==> src/rtl/spi_slave_sync.sv <==
// Mode-0 SPI slave running entirely on the system clock: LOAD/SCLK/MOSI are
// synchronized and edge-detected, one N-bit frame is shifted each way MSB-first.
module spi_slave_sync #(
    parameter int N = 9
) (
    input  logic         clk,
    input  logic         RESET,
    input  logic         LOAD,
    input  logic         SCLK,
    input  logic         MOSI,
    input  logic [N-1:0] STX_DAT,
    output logic         MISO,
    output logic [N-1:0] SRX_DAT,
    output logic         rx_ok,
    output logic         rx_err,
    output logic         busy,
    output logic [N-1:0] sr_STX,
    output logic [N-1:0] sr_SRX,
    output logic [3:0]   cb_bit
);

    typedef enum logic [1:0] {
        WAIT  = 2'd0,
        IDLE  = 2'd1,
        SHIFT = 2'd2,
        DONE  = 2'd3
    } state_t;

    localparam logic [3:0] CNT_N = 4'(N);

    state_t     state;
    logic [2:0] ld_q;
    logic [2:0] sck_q;
    logic [1:0] mosi_q;

    logic ld_fall, ld_rise, sck_rise, sck_fall, mosi_s;

    // Stages [0],[1] form the 2-FF synchronizer; [2] is the edge-detect register.
    // NOTE: the LOAD synchronizer resets to 0 (not its idle 1) so a reset taken
    // mid-frame can never fabricate a LOAD falling edge and restart the frame.
    always_ff @(posedge clk) begin
        if (RESET) begin
            ld_q   <= '0;
            sck_q  <= '0;
            mosi_q <= '0;
        end else begin
            ld_q   <= {ld_q[1:0], LOAD};
            sck_q  <= {sck_q[1:0], SCLK};
            mosi_q <= {mosi_q[0], MOSI};
        end
    end

    assign ld_fall  = ~ld_q[1] &  ld_q[2];
    assign ld_rise  =  ld_q[1] & ~ld_q[2];
    assign sck_rise =  sck_q[1] & ~sck_q[2];
    assign sck_fall = ~sck_q[1] &  sck_q[2];
    assign mosi_s   =  mosi_q[1];

    assign busy = (state == SHIFT);

    // NOTE: every state register below uses non-blocking assignment so all
    // branches see the pre-edge values of state, counters and shift registers.
    always_ff @(posedge clk) begin
        if (RESET) begin
            state   <= WAIT;
            MISO    <= 1'b0;
            SRX_DAT <= '0;
            rx_ok   <= 1'b0;
            rx_err  <= 1'b0;
            sr_STX  <= '0;
            sr_SRX  <= '0;
            cb_bit  <= '0;
        end else begin
            rx_ok  <= 1'b0;
            rx_err <= 1'b0;
            MISO   <= (state == SHIFT) ? sr_STX[N-1] : 1'b0;

            case (state)
                WAIT: begin
                    if (ld_q[1])
                        state <= IDLE;
                end
                IDLE: begin
                    if (ld_fall) begin
                        sr_STX <= STX_DAT;
                        sr_SRX <= '0;
                        cb_bit <= '0;
                        state  <= SHIFT;
                    end
                end
                SHIFT: begin
                    // A bit arriving together with LOAD rising is still counted.
                    if (sck_rise) begin
                        sr_SRX <= {sr_SRX[N-2:0], mosi_s};
                        if (cb_bit != 4'hF)
                            cb_bit <= cb_bit + 4'd1;
                    end
                    if (sck_fall)
                        sr_STX <= {sr_STX[N-2:0], 1'b0};
                    if (ld_rise)
                        state <= DONE;
                end
                DONE: begin
                    if (cb_bit == CNT_N) begin
                        SRX_DAT <= sr_SRX;
                        rx_ok   <= 1'b1;
                    end else begin
                        rx_err  <= 1'b1;
                    end
                    state <= IDLE;
                end
                default: state <= WAIT;
            endcase
        end
    end

endmodule

==> config.mk <==
export PLATFORM = asap7
export DESIGN_NAME = spi_slave_sync
export DESIGN_NICKNAME = d
export VERILOG_FILES = /design/src/rtl/spi_slave_sync.sv
export SDC_FILE = /design/constraint.sdc
export NUM_CORES = 1
export LEC_CHECK = 0
export ABC_CLOCK_PERIOD_IN_PS = 300
export BUFFER_PORTS_ARGS = -buffer_cell BUFx2_ASAP7_75t_R
export CAP_MARGIN = 20
export CELL_PAD_IN_SITES_DETAIL_PLACEMENT = 0
export CELL_PAD_IN_SITES_GLOBAL_PLACEMENT = 1
export CORE_UTILIZATION = 42
export CORNER = TC
export CTS_CLUSTER_DIAMETER = 50
export DETAILED_ROUTE_END_ITERATION = 16
export PLACE_DENSITY = 0.88
export SKIP_LAST_GASP = 1
export SLEW_MARGIN = 20
export SYNTH_ARGS = -nofsm -noshare
export SYNTH_HDL_FRONTEND = slang
export SYNTH_SLANG_ARGS = --single-unit
==> constraint.sdc <==
# times in ps, capacitances in fF
create_clock -name clk -period 300 [get_ports clk]
set_input_delay 15 -clock clk [delete_from_list [all_inputs] [get_ports clk]]
set_output_delay 15 -clock clk [all_outputs]
set_load 2 [all_outputs]
==> asap7_excerpts/config.mk <==
# Excerpt of asap7/config.mk
# The design's config.mk overrides what is set with ?=.
export DONT_USE_CELLS          = *x1p*_ASAP7* *xp*_ASAP7*
export DONT_USE_CELLS          += SDF* ICG*
export MIN_ROUTING_LAYER       ?= M2
export MIN_CLK_ROUTING_LAYER   ?= M4
export MAX_ROUTING_LAYER       ?= M7
==> asap7_excerpts/tech.lef <==
# Excerpt of asap7/lef/asap7_tech_1x_201209.lef
LAYER M1
  TYPE ROUTING ;
  DIRECTION VERTICAL ;
  PITCH 0.036 ;
  WIDTH 0.018 ;
END M1
LAYER M2
  TYPE ROUTING ;
  DIRECTION HORIZONTAL ;
  WIDTH 0.018 ;
  PITCH 0.045 0.036 ;
END M2
LAYER M3
  TYPE ROUTING ;
  DIRECTION VERTICAL ;
  PITCH 0.036 ;
  WIDTH 0.018 ;
END M3
LAYER M4
  TYPE ROUTING ;
  DIRECTION HORIZONTAL ;
  PITCH 0.048 ;
  WIDTH 0.024 ;
END M4
LAYER M5
  TYPE ROUTING ;
  DIRECTION VERTICAL ;
  PITCH 0.048 ;
  WIDTH 0.024 ;
END M5
LAYER M6
  TYPE ROUTING ;
  DIRECTION HORIZONTAL ;
  PITCH 0.064 ;
  WIDTH 0.032 ;
END M6
LAYER M7
  TYPE ROUTING ;
  DIRECTION VERTICAL ;
  PITCH 0.064 ;
  WIDTH 0.032 ;
  TYPE ROUTING ;
  DIRECTION VERTICAL ;
END M7
# Excerpt of asap7/lef/asap7sc7p5t_28_R_1x_220121a.lef
SITE asap7sc7p5t
  CLASS CORE ;
  SIZE 0.054 BY 0.270 ;
END asap7sc7p5t
==> asap7_excerpts/setRC.tcl <==
# Excerpt of asap7/setRC.tcl
# Resistance in kohm and capacitance in fF, per um of wire. Final timing uses extracted values instead.
set_layer_rc -layer M2 -resistance 4.62311E-02 -capacitance 1.84542E-01
set_layer_rc -layer M3 -resistance 3.63251E-02 -capacitance 1.53955E-01
set_layer_rc -layer M4 -resistance 2.03083E-02 -capacitance 1.89434E-01
set_layer_rc -layer M5 -resistance 1.93005E-02 -capacitance 1.71593E-01
set_layer_rc -layer M6 -resistance 1.18619E-02 -capacitance 1.76146E-01
set_layer_rc -layer M7 -resistance 1.25311E-02 -capacitance 1.47030E-01
set_wire_rc -signal -resistance 3.23151E-02 -capacitance 1.73323E-01
set_wire_rc -clock -resistance 5.13971E-02 -capacitance 1.44549E-01
==> asap7_excerpts/cells.lib <==
/* Excerpt of the cell library that the flow read, with its values unchanged. It holds, for a
   selection of cell families, the type with the most instances after synthesis of the first run. It
   also covers part of the worst setup path after layout of the first run. Some of that path's arcs
   have their delay table, with only the index points near the path's slews and loads. Of an arc's
   conditions, only those that set its delay on the path are kept. The other tables are samples, cut
   to their first index points. Units and nominal conditions, the same in each file, are given once.
   Other cells, attributes and tables are omitted. */
/* asap7/lib/NLDM/asap7sc7p5t_AO_RVT_TT_nldm_211120.lib.gz */
library (asap7sc7p5t_AO_RVT_TT_nldm_211120) {
  delay_model : table_lookup;
  capacitive_load_unit (1,ff);
  leakage_power_unit : "1pW";
  time_unit : "1ps";
  voltage_unit : "1V";
  input_threshold_pct_fall : 50;
  input_threshold_pct_rise : 50;
  nom_temperature : 25;
  nom_voltage : 0.7;
  output_threshold_pct_fall : 50;
  output_threshold_pct_rise : 50;
  slew_lower_threshold_pct_fall : 10;
  slew_lower_threshold_pct_rise : 10;
  slew_upper_threshold_pct_fall : 90;
  slew_upper_threshold_pct_rise : 90;
  operating_conditions (PVT_0P7V_25C) {
    process : 1;
    temperature : 25;
    voltage : 0.7;
  }
  lu_table_template (delay_template_7x7_x1) {
    variable_1 : input_net_transition;
    variable_2 : total_output_net_capacitance;
  }
  cell (AO22x1_ASAP7_75t_R) {
    area : 0.13122;
    pin (Y) {
      direction : output;
      function : "(A1 * A2) + (B1 * B2)";
      max_capacitance : 46.08;
      timing () {
        related_pin : "B1";
        timing_sense : positive_unate;
        timing_type : combinational;
        when : "(!A1 * A2 * B2)";
        cell_fall (delay_template_7x7_x1) {
          index_1 ("40, 80");
          index_2 ("0.72, 1.44, 2.88");
          values ( \
            "35.6188, 38.9376, 44.5293", \
            "45.0064, 48.4855, 54.3224" \
          );
        }
      }
    }
    pin (A1) {
      direction : input;
      capacitance : 0.373286;
      rise_capacitance : 0.373286;
      fall_capacitance : 0.372736;
    }
    pin (A2) {
      direction : input;
      capacitance : 0.408576;
      rise_capacitance : 0.404259;
      fall_capacitance : 0.408576;
    }
    pin (B1) {
      direction : input;
      capacitance : 0.396932;
      rise_capacitance : 0.396932;
      fall_capacitance : 0.391589;
    }
    pin (B2) {
      direction : input;
      capacitance : 0.423442;
      rise_capacitance : 0.423442;
      fall_capacitance : 0.423239;
    }
  }
}
/* asap7/lib/NLDM/asap7sc7p5t_INVBUF_RVT_TT_nldm_220122.lib.gz */
library (asap7sc7p5t_INVBUF_RVT_TT_nldm_211120) {
  lu_table_template (delay_template_7x7_x1) {
    variable_1 : input_net_transition;
    variable_2 : total_output_net_capacitance;
  }
  cell (INVx1_ASAP7_75t_R) {
    area : 0.04374;
    leakage_power () {
      value : 51.1588;
    }
    pin (Y) {
      direction : output;
      function : "!A";
      max_capacitance : 46.08;
    }
    pin (A) {
      direction : input;
      capacitance : 0.619928;
      rise_capacitance : 0.619928;
      fall_capacitance : 0.619647;
    }
  }
  cell (INVx2_ASAP7_75t_R) {
    area : 0.05832;
    pin (Y) {
      direction : output;
      function : "!A";
      max_capacitance : 92.16;
      timing () {
        related_pin : "A";
        timing_sense : negative_unate;
        timing_type : combinational;
        cell_rise (delay_template_7x7_x1) {
          index_1 ("20, 40, 80, 160");
          index_2 ("11.52, 23.04");
          values ( \
            "32.1129, 54.7735", \
            "39.6002, 62.1793", \
            "53.869, 77.4781", \
            "74.0819, 105.708" \
          );
        }
      }
    }
    pin (A) {
      direction : input;
      capacitance : 1.19281;
      rise_capacitance : 1.19281;
      fall_capacitance : 1.19161;
    }
  }
}
/* asap7/lib/NLDM/asap7sc7p5t_SEQ_RVT_TT_nldm_220123.lib */
library (asap7sc7p5t_SEQ_RVT_TT_nldm_220123) {
  lu_table_template (delay_template_7x7) {
    variable_1 : input_net_transition;
    variable_2 : total_output_net_capacitance;
  }
  power_lut_template (passive_power_template_7x1) {
    variable_1 : input_transition_time;
  }
  cell (DFFHQNx1_ASAP7_75t_R) {
    area : 0.2916;
    leakage_power () {
      value : 229.737;
    }
    pin (QN) {
      direction : output;
      function : "IQN";
      max_capacitance : 46.08;
      timing () {
        related_pin : "CLK";
        timing_sense : non_unate;
        timing_type : rising_edge;
        cell_fall (delay_template_7x7) {
          index_1 ("10, 20, 40, 80");
          index_2 ("1.44, 2.88, 5.76, 11.52");
          values ( \
            "52.3665, 60.6831, 73.1098, 93.7363", \
            "55.6394, 63.9543, 76.3841, 97.0178", \
            "61.2689, 69.5821, 82.014, 102.663", \
            "69.0054, 77.3232, 89.7627, 110.403" \
          );
        }
      }
    }
    pin (CLK) {
      direction : input;
      capacitance : 0.474736;
      rise_capacitance : 0.474467;
      fall_capacitance : 0.474736;
      internal_power () {
        when : "(!D * !QN)";
        fall_power (passive_power_template_7x1) {
          index_1 ("5, 10");
          values ( \
            "0.573837, 0.570405" \
          );
        }
      }
    }
    pin (D) {
      direction : input;
      capacitance : 0.558822;
      rise_capacitance : 0.558822;
      fall_capacitance : 0.555706;
    }
    ff (IQN,IQNN) {
      clocked_on : "CLK";
      next_state : "!D";
    }
  }
}
/* asap7/lib/NLDM/asap7sc7p5t_SIMPLE_RVT_TT_nldm_211120.lib.gz */
library (asap7sc7p5t_SIMPLE_RVT_TT_nldm_211120) {
  lu_table_template (delay_template_7x7_x1) {
    variable_1 : input_net_transition;
    variable_2 : total_output_net_capacitance;
  }
  power_lut_template (power_template_7x7_x1) {
    variable_1 : input_transition_time;
    variable_2 : total_output_net_capacitance;
  }
  cell (AND2x2_ASAP7_75t_R) {
    area : 0.08748;
    pin (Y) {
      direction : output;
      function : "(A * B)";
      max_capacitance : 92.16;
      timing () {
        related_pin : "B";
        timing_sense : positive_unate;
        timing_type : combinational;
        cell_fall (delay_template_7x7_x1) {
          index_1 ("10, 20");
          index_2 ("1.44, 2.88");
          values ( \
            "20.6979, 23.8095", \
            "24.3725, 27.4639" \
          );
        }
      }
    }
    pin (A) {
      direction : input;
      capacitance : 0.483326;
      rise_capacitance : 0.483326;
      fall_capacitance : 0.470103;
    }
    pin (B) {
      direction : input;
      capacitance : 0.526322;
      rise_capacitance : 0.526025;
      fall_capacitance : 0.526322;
    }
  }
  cell (AND4x1_ASAP7_75t_R) {
    area : 0.10206;
    pin (Y) {
      direction : output;
      function : "(A * B * C * D)";
      max_capacitance : 46.08;
      timing () {
        related_pin : "D";
        timing_sense : positive_unate;
        timing_type : combinational;
        cell_rise (delay_template_7x7_x1) {
          index_1 ("40, 80");
          index_2 ("5.76, 11.52, 23.04");
          values ( \
            "58.1706, 81.3226, 126.866", \
            "62.5208, 85.8363, 131.424" \
          );
        }
      }
    }
    pin (A) {
      direction : input;
      capacitance : 0.59462;
      rise_capacitance : 0.593463;
      fall_capacitance : 0.59462;
    }
    pin (B) {
      direction : input;
      capacitance : 0.552521;
      rise_capacitance : 0.552521;
      fall_capacitance : 0.541169;
    }
    pin (C) {
      direction : input;
      capacitance : 0.549304;
      rise_capacitance : 0.549304;
      fall_capacitance : 0.53609;
    }
    pin (D) {
      direction : input;
      capacitance : 0.567779;
      rise_capacitance : 0.567779;
      fall_capacitance : 0.554802;
    }
  }
  cell (NOR2x1_ASAP7_75t_R) {
    area : 0.08748;
    pin (Y) {
      direction : output;
      function : "(!A * !B)";
      max_capacitance : 46.08;
      timing () {
        related_pin : "B";
        timing_sense : negative_unate;
        timing_type : combinational;
        cell_fall (delay_template_7x7_x1) {
          index_1 ("40, 80");
          index_2 ("2.88, 5.76, 11.52, 23.04");
          values ( \
            "26.2043, 36.3938, 55.0684, 92.5107", \
            "35.1044, 48.7026, 69.7167, 107.044" \
          );
        }
      }
    }
    pin (A) {
      direction : input;
      capacitance : 1.00136;
      rise_capacitance : 0.963743;
      fall_capacitance : 1.00136;
    }
    pin (B) {
      direction : input;
      capacitance : 1.01718;
      rise_capacitance : 1.01718;
      fall_capacitance : 1.01471;
    }
  }
  cell (OR3x1_ASAP7_75t_R) {
    area : 0.08748;
    leakage_power () {
      value : 98.7865;
    }
    pin (Y) {
      direction : output;
      function : "(A) + (B) + (C)";
      max_capacitance : 46.08;
      internal_power () {
        related_pin : "C";
        rise_power (power_template_7x7_x1) {
          index_1 ("5, 10, 20");
          index_2 ("0.72, 1.44");
          values ( \
            "0.0965984, 0.10064", \
            "0.0930368, 0.0970033", \
            "0.0893297, 0.0924312" \
          );
        }
      }
    }
    pin (A) {
      direction : input;
      capacitance : 0.591509;
      rise_capacitance : 0.591509;
      fall_capacitance : 0.589412;
    }
    pin (B) {
      direction : input;
      capacitance : 0.553062;
      rise_capacitance : 0.541743;
      fall_capacitance : 0.553062;
    }
    pin (C) {
      direction : input;
      capacitance : 0.553348;
      rise_capacitance : 0.540973;
      fall_capacitance : 0.553348;
    }
  }
}
# After elaboration in Yosys (flattened, before gate mapping)
# Cells that the tools add are included.
# op_classes
n_addsub	1
n_eq_ne	11
mux	16
bitwise_logic	10
n_reduce_logical	9
# ops
operator	count
two-way mux 9 bit	4
one-hot mux 9 bit (2 select lines)	2
two-way mux 4 bit	3
AND reduction 3 bit	3
inequality test 2 x 1 -> 1 bit, second input constant	4
one-hot mux 2 bit (4 select lines)	1
one-hot mux 4 bit (2 select lines)	1
two-way mux 2 bit	3
inverter 1 bit	6
adder 4 x 1 -> 4 bit, second input constant	1
bitwise AND 1 bit	4
equality test 2 bit, second input constant	2
equality test 4 bit, second input constant	1
inequality test 2 bit, second input constant	2
inequality test 4 bit, second input constant	1
AND reduction 4 bit	1
OR reduction 2 bit	2
equality test 2 x 1 -> 1 bit, second input constant	1
zero test 2 bit	1
two-way mux 1 bit	2
AND reduction 2 bit	1
nonzero test 2 bit	1
# word_totals
reg_bits	44
output_inout_bits	35
word_cells	58

# Logic depth before layout (Yosys ltp)
# Gate-level depths: netlist of the first run.
# depth
word_depth	4
depth_mapped	6
mapped_depth_nobuf	5

# Worst setup path after synthesis of the first run
# OpenSTA, ideal clock, no wires.
# synth_timing
kind	flip-flop to flip-flop
start	reg cb_bit[0]
end	reg SRX_DAT[6]
t_arrival_ps	217.6
t_required_ps	279.8
path_slack_ps	62.2
path_stages_with_launch	7
n_path_buf	1
period_less_slack_ps	237.8
cell_sequence	DFFHQNx1 -> INVx3 -> AND4x2 -> NAND3x2 -> BUFx3 -> NAND2x1 -> OA211x2
# synth_between
elab_chain_len	2
# synth_rtl
element	line	source
start: declaration	19	output logic [3:0] cb_bit
start signal: assignment	96	cb_bit <= cb_bit + 4'd1;
equality test 4 bit	104	if (cb_bit == CNT_N) begin
AND reduction 2 bit (no line)	-	
end signal: assignment	105	SRX_DAT <= sr_SRX;
end: declaration	13	output logic [N-1:0] SRX_DAT,
# Every way passes these cells.
# A chain may end at the register's enable or synchronous reset.

# Worst setup path in the final report of the first run
# layout_timing
start	reg state[1]
end	reg sr_STX[0]
# layout_between
elab_chain_len	3
word_cells_on_any_way	7
cone_classes	eq/ne: 4; mux: 1; reduce/logical: 2
# layout_rtl
element	line	source
start: declaration	31	state_t state;
start signal: assignment	65	state <= WAIT;
start signal: assignment	81	state <= IDLE;
start signal: assignment	88	state <= SHIFT;
equality test 2 x 1 -> 1 bit or equality test 2 bit (tied branches)	78	case (state)
inequality test 2 bit (no line) (tied with other cells)	-	
AND reduction 3 bit (no line)	-	
end signal: assignment	99	sr_STX <= {sr_STX[N-2:0], 1'b0};
end: declaration	17	output logic [N-1:0] sr_STX,
# Parallel ways exist; a longest one is shown, timed or not.

# Cells and area after synthesis of the first run, for the excerpt's cell types
# synth_cell_usage
cell_type	count	total_area_um2
DFFHQNx1	44	12.830
INVx1	39	1.706
OR3x1	24	2.100
NOR2x1	7	0.612
AND2x2	5	0.437
AND4x1	2	0.204
INVx2	2	0.117
AO22x1	1	0.131
other types (16)	97	9.725
all cells	221	27.862

# Worst setup path after layout of the first run, arc by arc
# With extracted wires. A load is pins plus wire; the timer also models wire resistance, so a delay can differ from the table's value at that load.
# layout_path_start
kind	flip-flop to flip-flop
launch_clk_at_ps	54.5
# layout_path_arcs
cell_type	arc	edges	input_wire_delay_ps	input_slew_ps	fanout	load_cap_fF	cell_delay_ps	out_arrival_ps
DFFHQNx1	CLK->QN	rise->fall	0.0	38.8	5	4.27	75.1	129.6
INVx2	A->Y	fall->rise	0.2	45.7	13	12.86	43.8	173.6
AND4x1	D->Y	rise->rise	0.4	65.0	9	6.49	63.4	237.5
NOR2x1	B->Y	rise->fall	0.4	66.2	9	6.07	45.2	283.1
AO22x1	B1->Y	fall->fall	0.4	55.6	1	0.54	38.4	321.9
AND2x2	B->Y	fall->fall	0.0	11.0	1	0.72	19.5	341.4
# layout_capture
t_arrival_ps	341.5
t_required_ps	358.3
path_slack_ps	16.9

==> key figures, run 1 <==
Setup path
  • Worst r2r dst: sr_STX[0]
  • Crit path launch type: flip-flop
  • Crit-path max FO: 13
  • Critical Path AT: 341 ps
  • Worst EP required: 358 ps
  • Crit path capture: sr_STX[0]
  • Worst setup path start: state[1]
  • Length in cells of the worst reg-to-reg path: 5
  • Crit end category: flip-flop
  • R2r startpoint: state[1]
  • Reg2reg setup slack: 17 ps
  • Critical path type: flip-flop to flip-flop

Synthesis
  • Synth Instances: 221
  • Area contributors post-synth: DFFHQNx1, OA211x2, OR3x1, NAND2x1, INVx1
  • Synth Cell Area: 27.9 µm²
  • Most common cell in the netlist: DFFHQNx1
  • Largest family of logic cells by synthesized area: simple AND/OR/NAND/NOR gates
  • Adder-cell share of the synthesized area: 0%
  • Share of the synthesized area in the top cell type: 46.0%
  • Mapped Nets: 235
  • XOR/XNOR Fraction of Synth Area: 0%
  • Synth Register Bits: 44
  • Async SR Flop Fraction: 0%
  • Syn. warnings: 1
  • Syn Area/Cell: 0.126 µm²
  • Post-synthesis compound-gate area fraction: 18.3%
  • Seq/Total Area, Yosys: 46.0%
  • Ys flop type: DFFHQNx1
  • Simple-Gate Fraction of Synth Area: 24.7%
  • Top cells by count, synth: DFFHQNx1, INVx1, OR3x1, NAND2x1, OA211x2
  • Distinct cell type count of the synthesized netlist: 24
  • Largest area contributor in the netlist: DFFHQNx1

Clocking
  • Post-CTS setup buffer count: 0
  • Clk sinks: 44
  • CTS buffer count: 5
  • CTS H-tree depth: 2
  • TritonCTS clock tree: built
  • Post-cts resize count: 0
  • Root Buffer: BUFx2
  • Worst-path clk slew: 41 ps
  • Bufs on Longest Clock Path: 2
  • Clock latency on the worst-skew pair: 56 ps

Drt
  • First-pass iteration count of the detailed router: 3
  • # DRC: 0
  • WL per Instance: 1.46 µm
  • Post-DRT Antenna Nets: 0
  • Via count: 1955
  • Initial DRC count: 59
  • WL final: 486 µm
  • Vias per cell: 5.87

Global routing
  • Vias in the first global route: 1845
  • GRT Total Usage: 5.91%
  • Wire length of the first global-routing pass: 783 µm
  • Congestion Overflow GR: 0
  • Largest net degree at the start of global routing: 27

Floorplanning
  • Starting Density: 43.9%
  • Core box area: 63.4 µm²
  • FP Rows: 29
  • Die height: 10.1 µm
  • IO Pins: 49
  • Die Wd: 10.1 µm
  • Die area: 103 µm²

Timing
  • Clock skew: 5.93 ps
  • Period Utilization, post-route: 94.4%
  • Setup violations, final: 0
  • RSZ-0062 raised after global routing: no
  • Max-slew headroom: 50.1%
  • Hold Vio Cnt, Final: 0
  • Final Max Tran Viols: 0
  • TNS Setup: 0 ps
  • Clock period minus worst slack: 283 ps
  • Worst-margin pin slew: 160 ps
  • Fmax: 3530 MHz

Cells and area
  • Design Area, Final: 33.5 µm²
  • Area delta synth->final: 20.3%
  • Fill count: 366
  • Final net count: 288
  • Non-Filler Instances: 333
  • Antenna diodes: 0
  • Share of cells above drive strength 1: 36.7%

Power
  • Pwr/cell area: 8240 mW/mm²
  • Static leakage: 32.8 nW
  • Total power: 0.276 mW
  • Worst VDD drop: 2.10 mV

Place
  • Final GP Congestion: 0.531
  • Placement Cell Area: 32.2 µm²
  • Hpwl dp: 339 µm
  • Dpl cells: 317
  • Port Buf Inserts: 48

Run
  • Max_cap viols: 0

Run status
  • Status: finished, final reports clean

Hold path
  • Min-Delay Path Class: input port to flip-flop
worst max-delay path: stages (launching register included):
cell,delay [ps]
DFFHQNx1,75
INVx2,44
AND4x1,63
NOR2x1,45
AO22x1,38
AND2x2,20
power by group:
group / switching, mW / internal (mW) / leakage, nW
sequential: 0.00112 / 0.174 / 9.67
clock: 0.0558 / 0.0305 / 0.691
combinational: 0.00780 / 0.00715 / 22.5
registers in the layout (all words and copies together), names as in the netlist:
signal and flops:
sr_STX 9, mosi_q 2, sck_q 3, sr_SRX 9
rx_err 1, ld_q 3, cb_bit 4, SRX_DAT 9
rx_ok 1, MISO 1, state 2
how the worst min path moves through the flow:
stage	start	to	slack [ps]	cells past startpoint
2_1_floorplan	LOAD	ld_q[0]	21	1
3_3_place_gp	SCLK	sck_q[0]	38	2
6_report	RESET	cb_bit[0]	2	3
5_1_grt	SCLK	sck_q[0]	2	4
3_5_place_dp	LOAD	ld_q[0]	38	2
4_1_cts	RESET	sr_SRX[0]	3	3
stage by stage:
stage               util, %  setup slack [ps]  hold WS (ps)
floorplan                 -              62.2          21.0
global placement       50.8              31.8          37.5
detailed placement     50.8              25.9          37.7
CTS                    52.7              2.44          3.20
global route           52.8              9.59          1.92
finish                 52.8              16.9          2.27
routing by layer:
metal  track usage [%]  vias up  wire length, µm
M6                   0        0                0
M3                10.4       97              218
M2                13.7     1002              202
M7                   0        -                0
M5                2.37        0               22
M4                2.68       31               43
M1                   -      825                -
layout make-up:
cell class | count | area [µm²] | area share, %
flip-flops and latches | 44 | 12.8 | 38.3
multi-input cells | 122 | 12.1 | 36.0
repair buffers | 58 | 4.27 | 12.8
inverters | 43 | 1.97 | 5.87
well taps | 58 | 1.69 | 5.05
clock buffers | 7 | 0.598 | 1.78
clock inverters | 1 | 0.0729 | 0.218
cell families after synthesis:
logic type | count (synthesis)
and+or+nand+nor | 74
buffers and inverters | 56
AOI/OAI and AO/OA | 47
DFF | 44
cell usage in the layout, fill, tap and decap left out, types with 3 or more instances in the layout:
| master | instances |
|---|---|
| BUFx2 | 60 |
| DFFHQNx1 | 44 |
| INVx1 | 39 |
| OR3x1 | 24 |
| NAND2x1 | 21 |
| OA211x2 | 19 |
| AO21x1 | 12 |
| AOI21x1 | 11 |
| AND3x1 | 10 |
| NOR2x1 | 7 |
| AND2x2 | 5 |
| INVx3 | 3 |
| OA21x2 | 3 |
| BUFx3 | 3 |
what timing repair did:
action / 4_1_cts / 5_1_grt
endpoints found under the setup margin: 0 / 1
endpoints found under the hold margin: 4 / 0
hold buffers: 7 / 0
Power figures use the tool's default switching activity.
==> inputs of run 2 (changes only) <==
--- a/config.mk
+++ b/config.mk
@@ -6,14 +6,14 @@
 export NUM_CORES = 1
 export LEC_CHECK = 0
-export ABC_CLOCK_PERIOD_IN_PS = 300
+export ABC_CLOCK_PERIOD_IN_PS = 240
 export BUFFER_PORTS_ARGS = -buffer_cell BUFx2_ASAP7_75t_R
-export CAP_MARGIN = 20
+export CAP_MARGIN = 40
 export CELL_PAD_IN_SITES_DETAIL_PLACEMENT = 0
 export CELL_PAD_IN_SITES_GLOBAL_PLACEMENT = 1
-export CORE_UTILIZATION = 42
+export CORE_UTILIZATION = 38
 export CORNER = TC
 export CTS_CLUSTER_DIAMETER = 50
 export DETAILED_ROUTE_END_ITERATION = 16
-export PLACE_DENSITY = 0.88
+export PLACE_DENSITY = 0.84
 export SKIP_LAST_GASP = 1
 export SLEW_MARGIN = 20
==> constraint.sdc (replaced) <==
# times in ps, capacitances in fF
create_clock -name clk -period 240 [get_ports clk]
set_input_delay 12 -clock clk [delete_from_list [all_inputs] [get_ports clk]]
set_output_delay 12 -clock clk [all_outputs]
set_load 5 [all_outputs]
==> key figures, run 2 (synthesis gave the netlist of run 1 again) <==
Run status
  • Status: finished, final reports clean

Clocking
  • TritonCTS clock tree: built
  • CTS buffer count: 5 (unchanged)
  • Worst-path clk slew: 41 ps (about the same)
  • Clk sinks: 44 (unchanged)
  • Root Buffer: BUFx2
  • Clock latency on the worst-skew pair: 54 ps (-2 ps)
  • Bufs on Longest Clock Path: 2 (unchanged)
  • CTS H-tree depth: 2 (unchanged)

Drt
  • M2 wire length: 209 µm (+3.5%)
  • WL final: 509 µm (+4.7%)
  • Initial DRC count: 46 (-22%)
  • First-pass iteration count of the detailed router: 4 (+1)
  • Routed wl M3: 232 µm (+6.4%)
  • M4 WL: 39 µm (-9.3%)
  • Vias per cell: 5.79 (-1.4%)
  • WL per Instance: 1.39 µm (-4.4%)
  • # DRC: 0 (unchanged)
  • Via count: 2112 (+8.0%)
  • Post-DRT Antenna Nets: 0 (unchanged)

Hold path
  • Min-Delay Path Class: input port to flip-flop
  • Min-delay src: STX_DAT[0]

Cells and area
  • Biggest regs: SRX_DAT (9), sr_SRX (9), sr_STX (9)
  • Commonest non-fill, non-tap cell in the layout: BUFx2
  • Non-Filler Instances: 365 (+9.6%)
  • Antenna diodes: 0 (unchanged)
  • Share of cells above drive strength 1: 42.9% (+6.2 points)
  • Final net count: 316 (+9.7%)
  • Area delta synth->final: 30.5%
  • Commonest cells after routing, fill and taps aside: BUFx2, DFFHQNx1, INVx1
  • Design Area, Final: 36.3 µm² (+8.5%)

Timing
  • Clock period minus worst slack: 236 ps (-47.6 ps)
  • Worst-margin pin slew: 154 ps (-5.34 ps)
  • WHS: 6.47 ps (+4.20 ps)
  • Period Utilization, post-route: 98.1% (+3.8 points)
  • Max-slew headroom: 51.8% (+1.7 points)
  • Fmax: 4250 MHz (+20%)
  • Hold Vio Cnt, Final: 0 (unchanged)
  • Clock skew: 4.17 ps (-1.76 ps)
  • Setup violations, final: 0 (unchanged)
  • Setup WS post-layout: 4.48 ps (-12.4 ps)
  • Final Max Tran Viols: 0 (unchanged)
  • RSZ-0062 raised after global routing: yes

Setup path
  • Worst setup path start: state[0]
  • Reg2reg setup slack: 4 ps (-12 ps)
  • Critical path type: flip-flop to flip-flop
  • Worst EP required: 295 ps (-64 ps)
  • R2r startpoint: state[0]
  • Crit end category: flip-flop
  • Crit-path max FO: 9 (-4)
  • Critical Path AT: 290 ps (-51 ps)
  • Crit path launch type: flip-flop

Run
  • Max_cap viols: 0 (unchanged)

Place
  • Hpwl dp: 356 µm (+4.9%)
  • DP Worst Slack: 7.16 ps (-18.8 ps)
  • Port Buf Inserts: 48 (unchanged)
  • Placement Cell Area: 33.5 µm² (+4.0%)
  • Dpl cells: 333 (+5.0%)
  • Final GP Congestion: 0.521 (-1.9%)

Floorplanning
  • FP Rows: 31 (+6.9%)
  • Core box area: 71.4 µm² (+13%)
  • Die Wd: 10.6 µm (+4.1%)
  • IO Pins: 49 (unchanged)
  • Starting Density: 39.0% (-4.9 points)
  • Die height: 10.6 µm (+4.1%)
  • Die area: 112 µm² (+8.4%)

Global routing
  • Wire length of the first global-routing pass: 838 µm (+7.0%)
  • GRT Total Usage: 5.74% (-0.17 points)
  • Largest net degree at the start of global routing: 27 (unchanged)
  • Vias in the first global route: 2001 (+8.5%)
  • Congestion Overflow GR: 0 (unchanged)

Power
  • Worst VDD drop: 4.14 mV (+97%)
  • Pwr/cell area: 10300 mW/mm² (+26%)
  • Total power: 0.376 mW (+36%)
  • Static leakage: 38.0 nW (+16%)
## run 2: changes by cell type in the layout (fill, tap and decap cells not counted), sizes merged
cell   previous run  this run
AND2              6         7
INV              44        43
NAND2            22        21
BUF              65        94
## run 2: stage by stage
step | TNS, ps | utilization, %
finish | 0 | 50.9
global route | -7.26 | 50.9
CTS | 0 | 50.2
detailed placement | 0 | 46.9
global placement | 0 | 46.9
floorplan | -1.97 | -
## run 2: worst max-delay path, stage by stage (launching register included)
cell and delay (ps):
DFFHQNx1 71, BUFx6f 26, BUFx4f 17, AND4x1 34, NOR2x1 30, AO22x1 37
AND2x2 20
## run 2: final cells by class
type	instances	area, µm²
Clock buffer	8	0.889
Fill cell	405	35.1
Inverter	43	1.97
Multi-Input combinational cell	122	12.2
Sequential cell	44	12.8
Tap cell	62	1.81
Timing Repair Buffer	86	6.69
## run 2: power breakdown
group	leakage, nW	switching, mW	internal, mW
registers	9.67	0.00129	0.217
clock network	1.09	0.0696	0.0636
logic	27.2	0.0113	0.0132
## run 2: worst paths after layout
path,to,cells after the start
hold reg to reg,sck_q[1],1
hold / removal,sr_STX[0],4
setup reg to reg,sr_STX[0],6
setup / recovery,sr_STX[0],6
## run 2: what timing repair did
action / CTS / global route
setup buffers: 4 / 0
gates cloned: 0 / 1
hold endpoints to repair: 12 / 4
endpoints found under the setup margin: 9 / 10
pin swaps: 1 / 1
resized for setup: 0 / 2
hold buffers: 15 / 4
## run 2: per-layer routing
layer | vias to the layer above | part of all wire (%) | global-route usage, %
M2 | 1103 | 41 | 12.4
M6 | 0 | 0 | 0
M4 | 31 | 7.7 | 2.23
M5 | 0 | 5.5 | 2.55
M7 | - | 0 | 0
M1 | 880 | - | -
M3 | 98 | 46 | 10.9
==> inputs of run 3 (changes only) <==
==> constraint.sdc (replaced) <==
# times in ps, capacitances in fF
create_clock -name clk -period 240 [get_ports clk]
set_input_delay 36 -clock clk [delete_from_list [all_inputs] [get_ports clk]]
set_output_delay 36 -clock clk [all_outputs]
set_load 5 [all_outputs]
==> key figures, run 3 (synthesis gave the netlist of run 1 again) <==
Run status
  • Status: finished, final reports clean

Floorplanning
  • IO Pins: 49 (unchanged)
  • Die Wd: 10.6 µm (unchanged)
  • Core box area: 71.4 µm² (unchanged)
  • FP Rows: 31 (unchanged)
  • Die area: 112 µm² (unchanged)
  • Die height: 10.6 µm (unchanged)
  • Starting Density: 39.0% (unchanged)

Timing
  • Fmax: 4220 MHz (-0.54%)
  • Max-slew headroom: 74.9% (+23 points)
  • WHS: 8.56 ps (+2.09 ps)
  • Period Utilization, post-route: 98.7% (+0.53 points)
  • Worst-margin pin slew: 80.4 ps (-73.8 ps)
  • Setup violations, final: 0 (unchanged)
  • Clock period minus worst slack: 237 ps (+1.28 ps)
  • Setup WS post-layout: 3.20 ps (-1.28 ps)
  • Hold Vio Cnt, Final: 0 (unchanged)
  • RSZ-0062 raised after global routing: yes
  • Final Max Tran Viols: 0 (unchanged)
  • Clock skew: 5.28 ps (+1.10 ps)
  • TNS Setup: 0 ps (unchanged)

Global routing
  • Wire length of the first global-routing pass: 869 µm (+3.7%)
  • GRT Total Usage: 6.06% (+0.32 points)
  • Congestion Overflow GR: 0 (unchanged)
  • Largest net degree at the start of global routing: 20 (-26%)
  • Vias in the first global route: 1997 (-0.20%)

Clocking
  • CTS H-tree depth: 2 (unchanged)
  • Clock latency on the worst-skew pair: 55 ps (about the same)
  • Worst-path clk slew: 39 ps (-2 ps)
  • Clk sinks: 44 (unchanged)
  • Root Buffer: BUFx2
  • Bufs on Longest Clock Path: 2 (unchanged)
  • CTS buffer count: 5 (unchanged)
  • TritonCTS clock tree: built

Setup path
  • CP Cell Sequence: BUFx3 > OR4x1 > AND2x6 > OR3x1 > AOI21x1
  • CP max stage cell: DFFHQNx1
  • Crit-path max FO: 11 (+2)
  • Crit path launch type: flip-flop
  • R2r startpoint: state[1]
  • CP bufs+invs: 1 (-1)
  • Reg2reg setup slack: 3 ps (about the same)
  • Crit path max-delay family: simple AND/OR/NAND/NOR gates
  • Critical path type: flip-flop to flip-flop
  • Crit-path max cell delay: 65 ps (-6 ps)
  • Crit end category: flip-flop
  • Worst EP required: 279 ps (-15 ps)
  • Worst setup path start: state[1]
  • Critical Path AT: 276 ps (-14 ps)

Cells and area
  • Area delta synth->final: 27.6%
  • Final net count: 306 (-3.2%)
  • Fill count: 410 (+1.2%)
  • Biggest regs: SRX_DAT (9), sr_SRX (9), sr_STX (9)
  • Design Area, Final: 35.5 µm² (-2.2%)
  • Commonest cells after routing, fill and taps aside: BUFx2, DFFHQNx1, INVx1
  • Antenna diodes: 0 (unchanged)
  • Commonest non-fill, non-tap cell in the layout: BUFx2
  • Non-Filler Instances: 355 (-2.7%)
  • Share of cells above drive strength 1: 41.6% (-1.3 points)

Drt
  • WL per Instance: 1.49 µm (+6.7%)
  • Initial DRC count: 25 (-46%)
  • Post-DRT Antenna Nets: 0 (unchanged)
  • Via count: 2085 (-1.3%)
  • WL final: 528 µm (+3.7%)
  • Vias per cell: 5.87 (+1.5%)
  • # DRC: 0 (unchanged)
  • First-pass iteration count of the detailed router: 2 (-2)

Hold path
  • Min-delay src: LOAD
  • Min-Delay Path Class: input port to flip-flop

Place
  • Hpwl dp: 379 µm (+6.5%)
  • Dpl cells: 334 (+0.30%)
  • Placement Cell Area: 33.7 µm² (+0.43%)
  • Port Buf Inserts: 48 (unchanged)
  • Final GP Congestion: 0.519 (-0.54%)
  • DP Worst Slack: 5.92 ps (-1.24 ps)

Run
  • Max_cap viols: 0 (unchanged)

Power
  • Pwr/cell area: 9690 mW/mm² (-6.4%)
  • Worst VDD drop: 2.33 mV (-44%)
  • Static leakage: 37.6 nW (-0.91%)
[run 3: timing repair]
action | CTS | global route
setup buffers | 3 | 5
pin swaps | 3 | 3
hold buffers | 4 | 0
hold endpoints to repair | 5 | 0
cloned | 1 | 0
resized for setup | 2 | 2
endpoints found under the setup margin | 6 | 12
[run 3: stage by stage]
| step | util, % | power (mW) |
|---|---|---|
| 3_3_place_gp | 47.1 | 0.247 |
| 6_report | 49.8 | 0.344 |
| 2_1_floorplan | - | 0.241 |
| 4_1_cts | 49.1 | 0.345 |
| 3_5_place_dp | 47.1 | 0.247 |
| 5_1_grt | 49.8 | 0.353 |
[run 3: final timing paths]
| path | to | cells past startpoint |
|---|---|---|
| setup / recovery | sr_SRX[6] | 5 |
| hold / removal | ld_q[0] | 3 |
| setup reg to reg | sr_SRX[6] | 5 |
| hold reg to reg | ld_q[1] | 1 |
[run 3: per-layer routing]
metal	track usage [%]	wire length [µm]	vias to the layer above
M7	0	0	-
M6	0	0	0
M5	3.08	32	0
M4	2.19	42	36
M3	11.2	238	118
M2	13.3	215	1071
M1	-	-	860
[run 3: cell type report]
type	count	area [µm²]	area share (%)
well taps	62	1.81	5.09
inverters	43	1.98	5.58
repair buffers	76	6.08	17.1
flip-flops and latches	44	12.8	36.1
clock buffers	8	0.627	1.76
multi-input cells	122	12.2	34.4
[run 3: worst reg2reg max path: cells and delay by family (launching register included)]
family / cells / stage delay (ps)
AND/OR/NAND/NOR: 3 / 115
flip-flops: 1 / 65
buffers and inverters: 1 / 28
AO/OA/AOI/OAI: 1 / 14
[run 3: power by group]
group | switching [mW] | leakage (nW) | internal, mW
combinational | 0.0108 | 27.3 | 0.0109
sequential | 0.00115 | 9.67 | 0.217
clock | 0.0675 | 0.614 | 0.0369
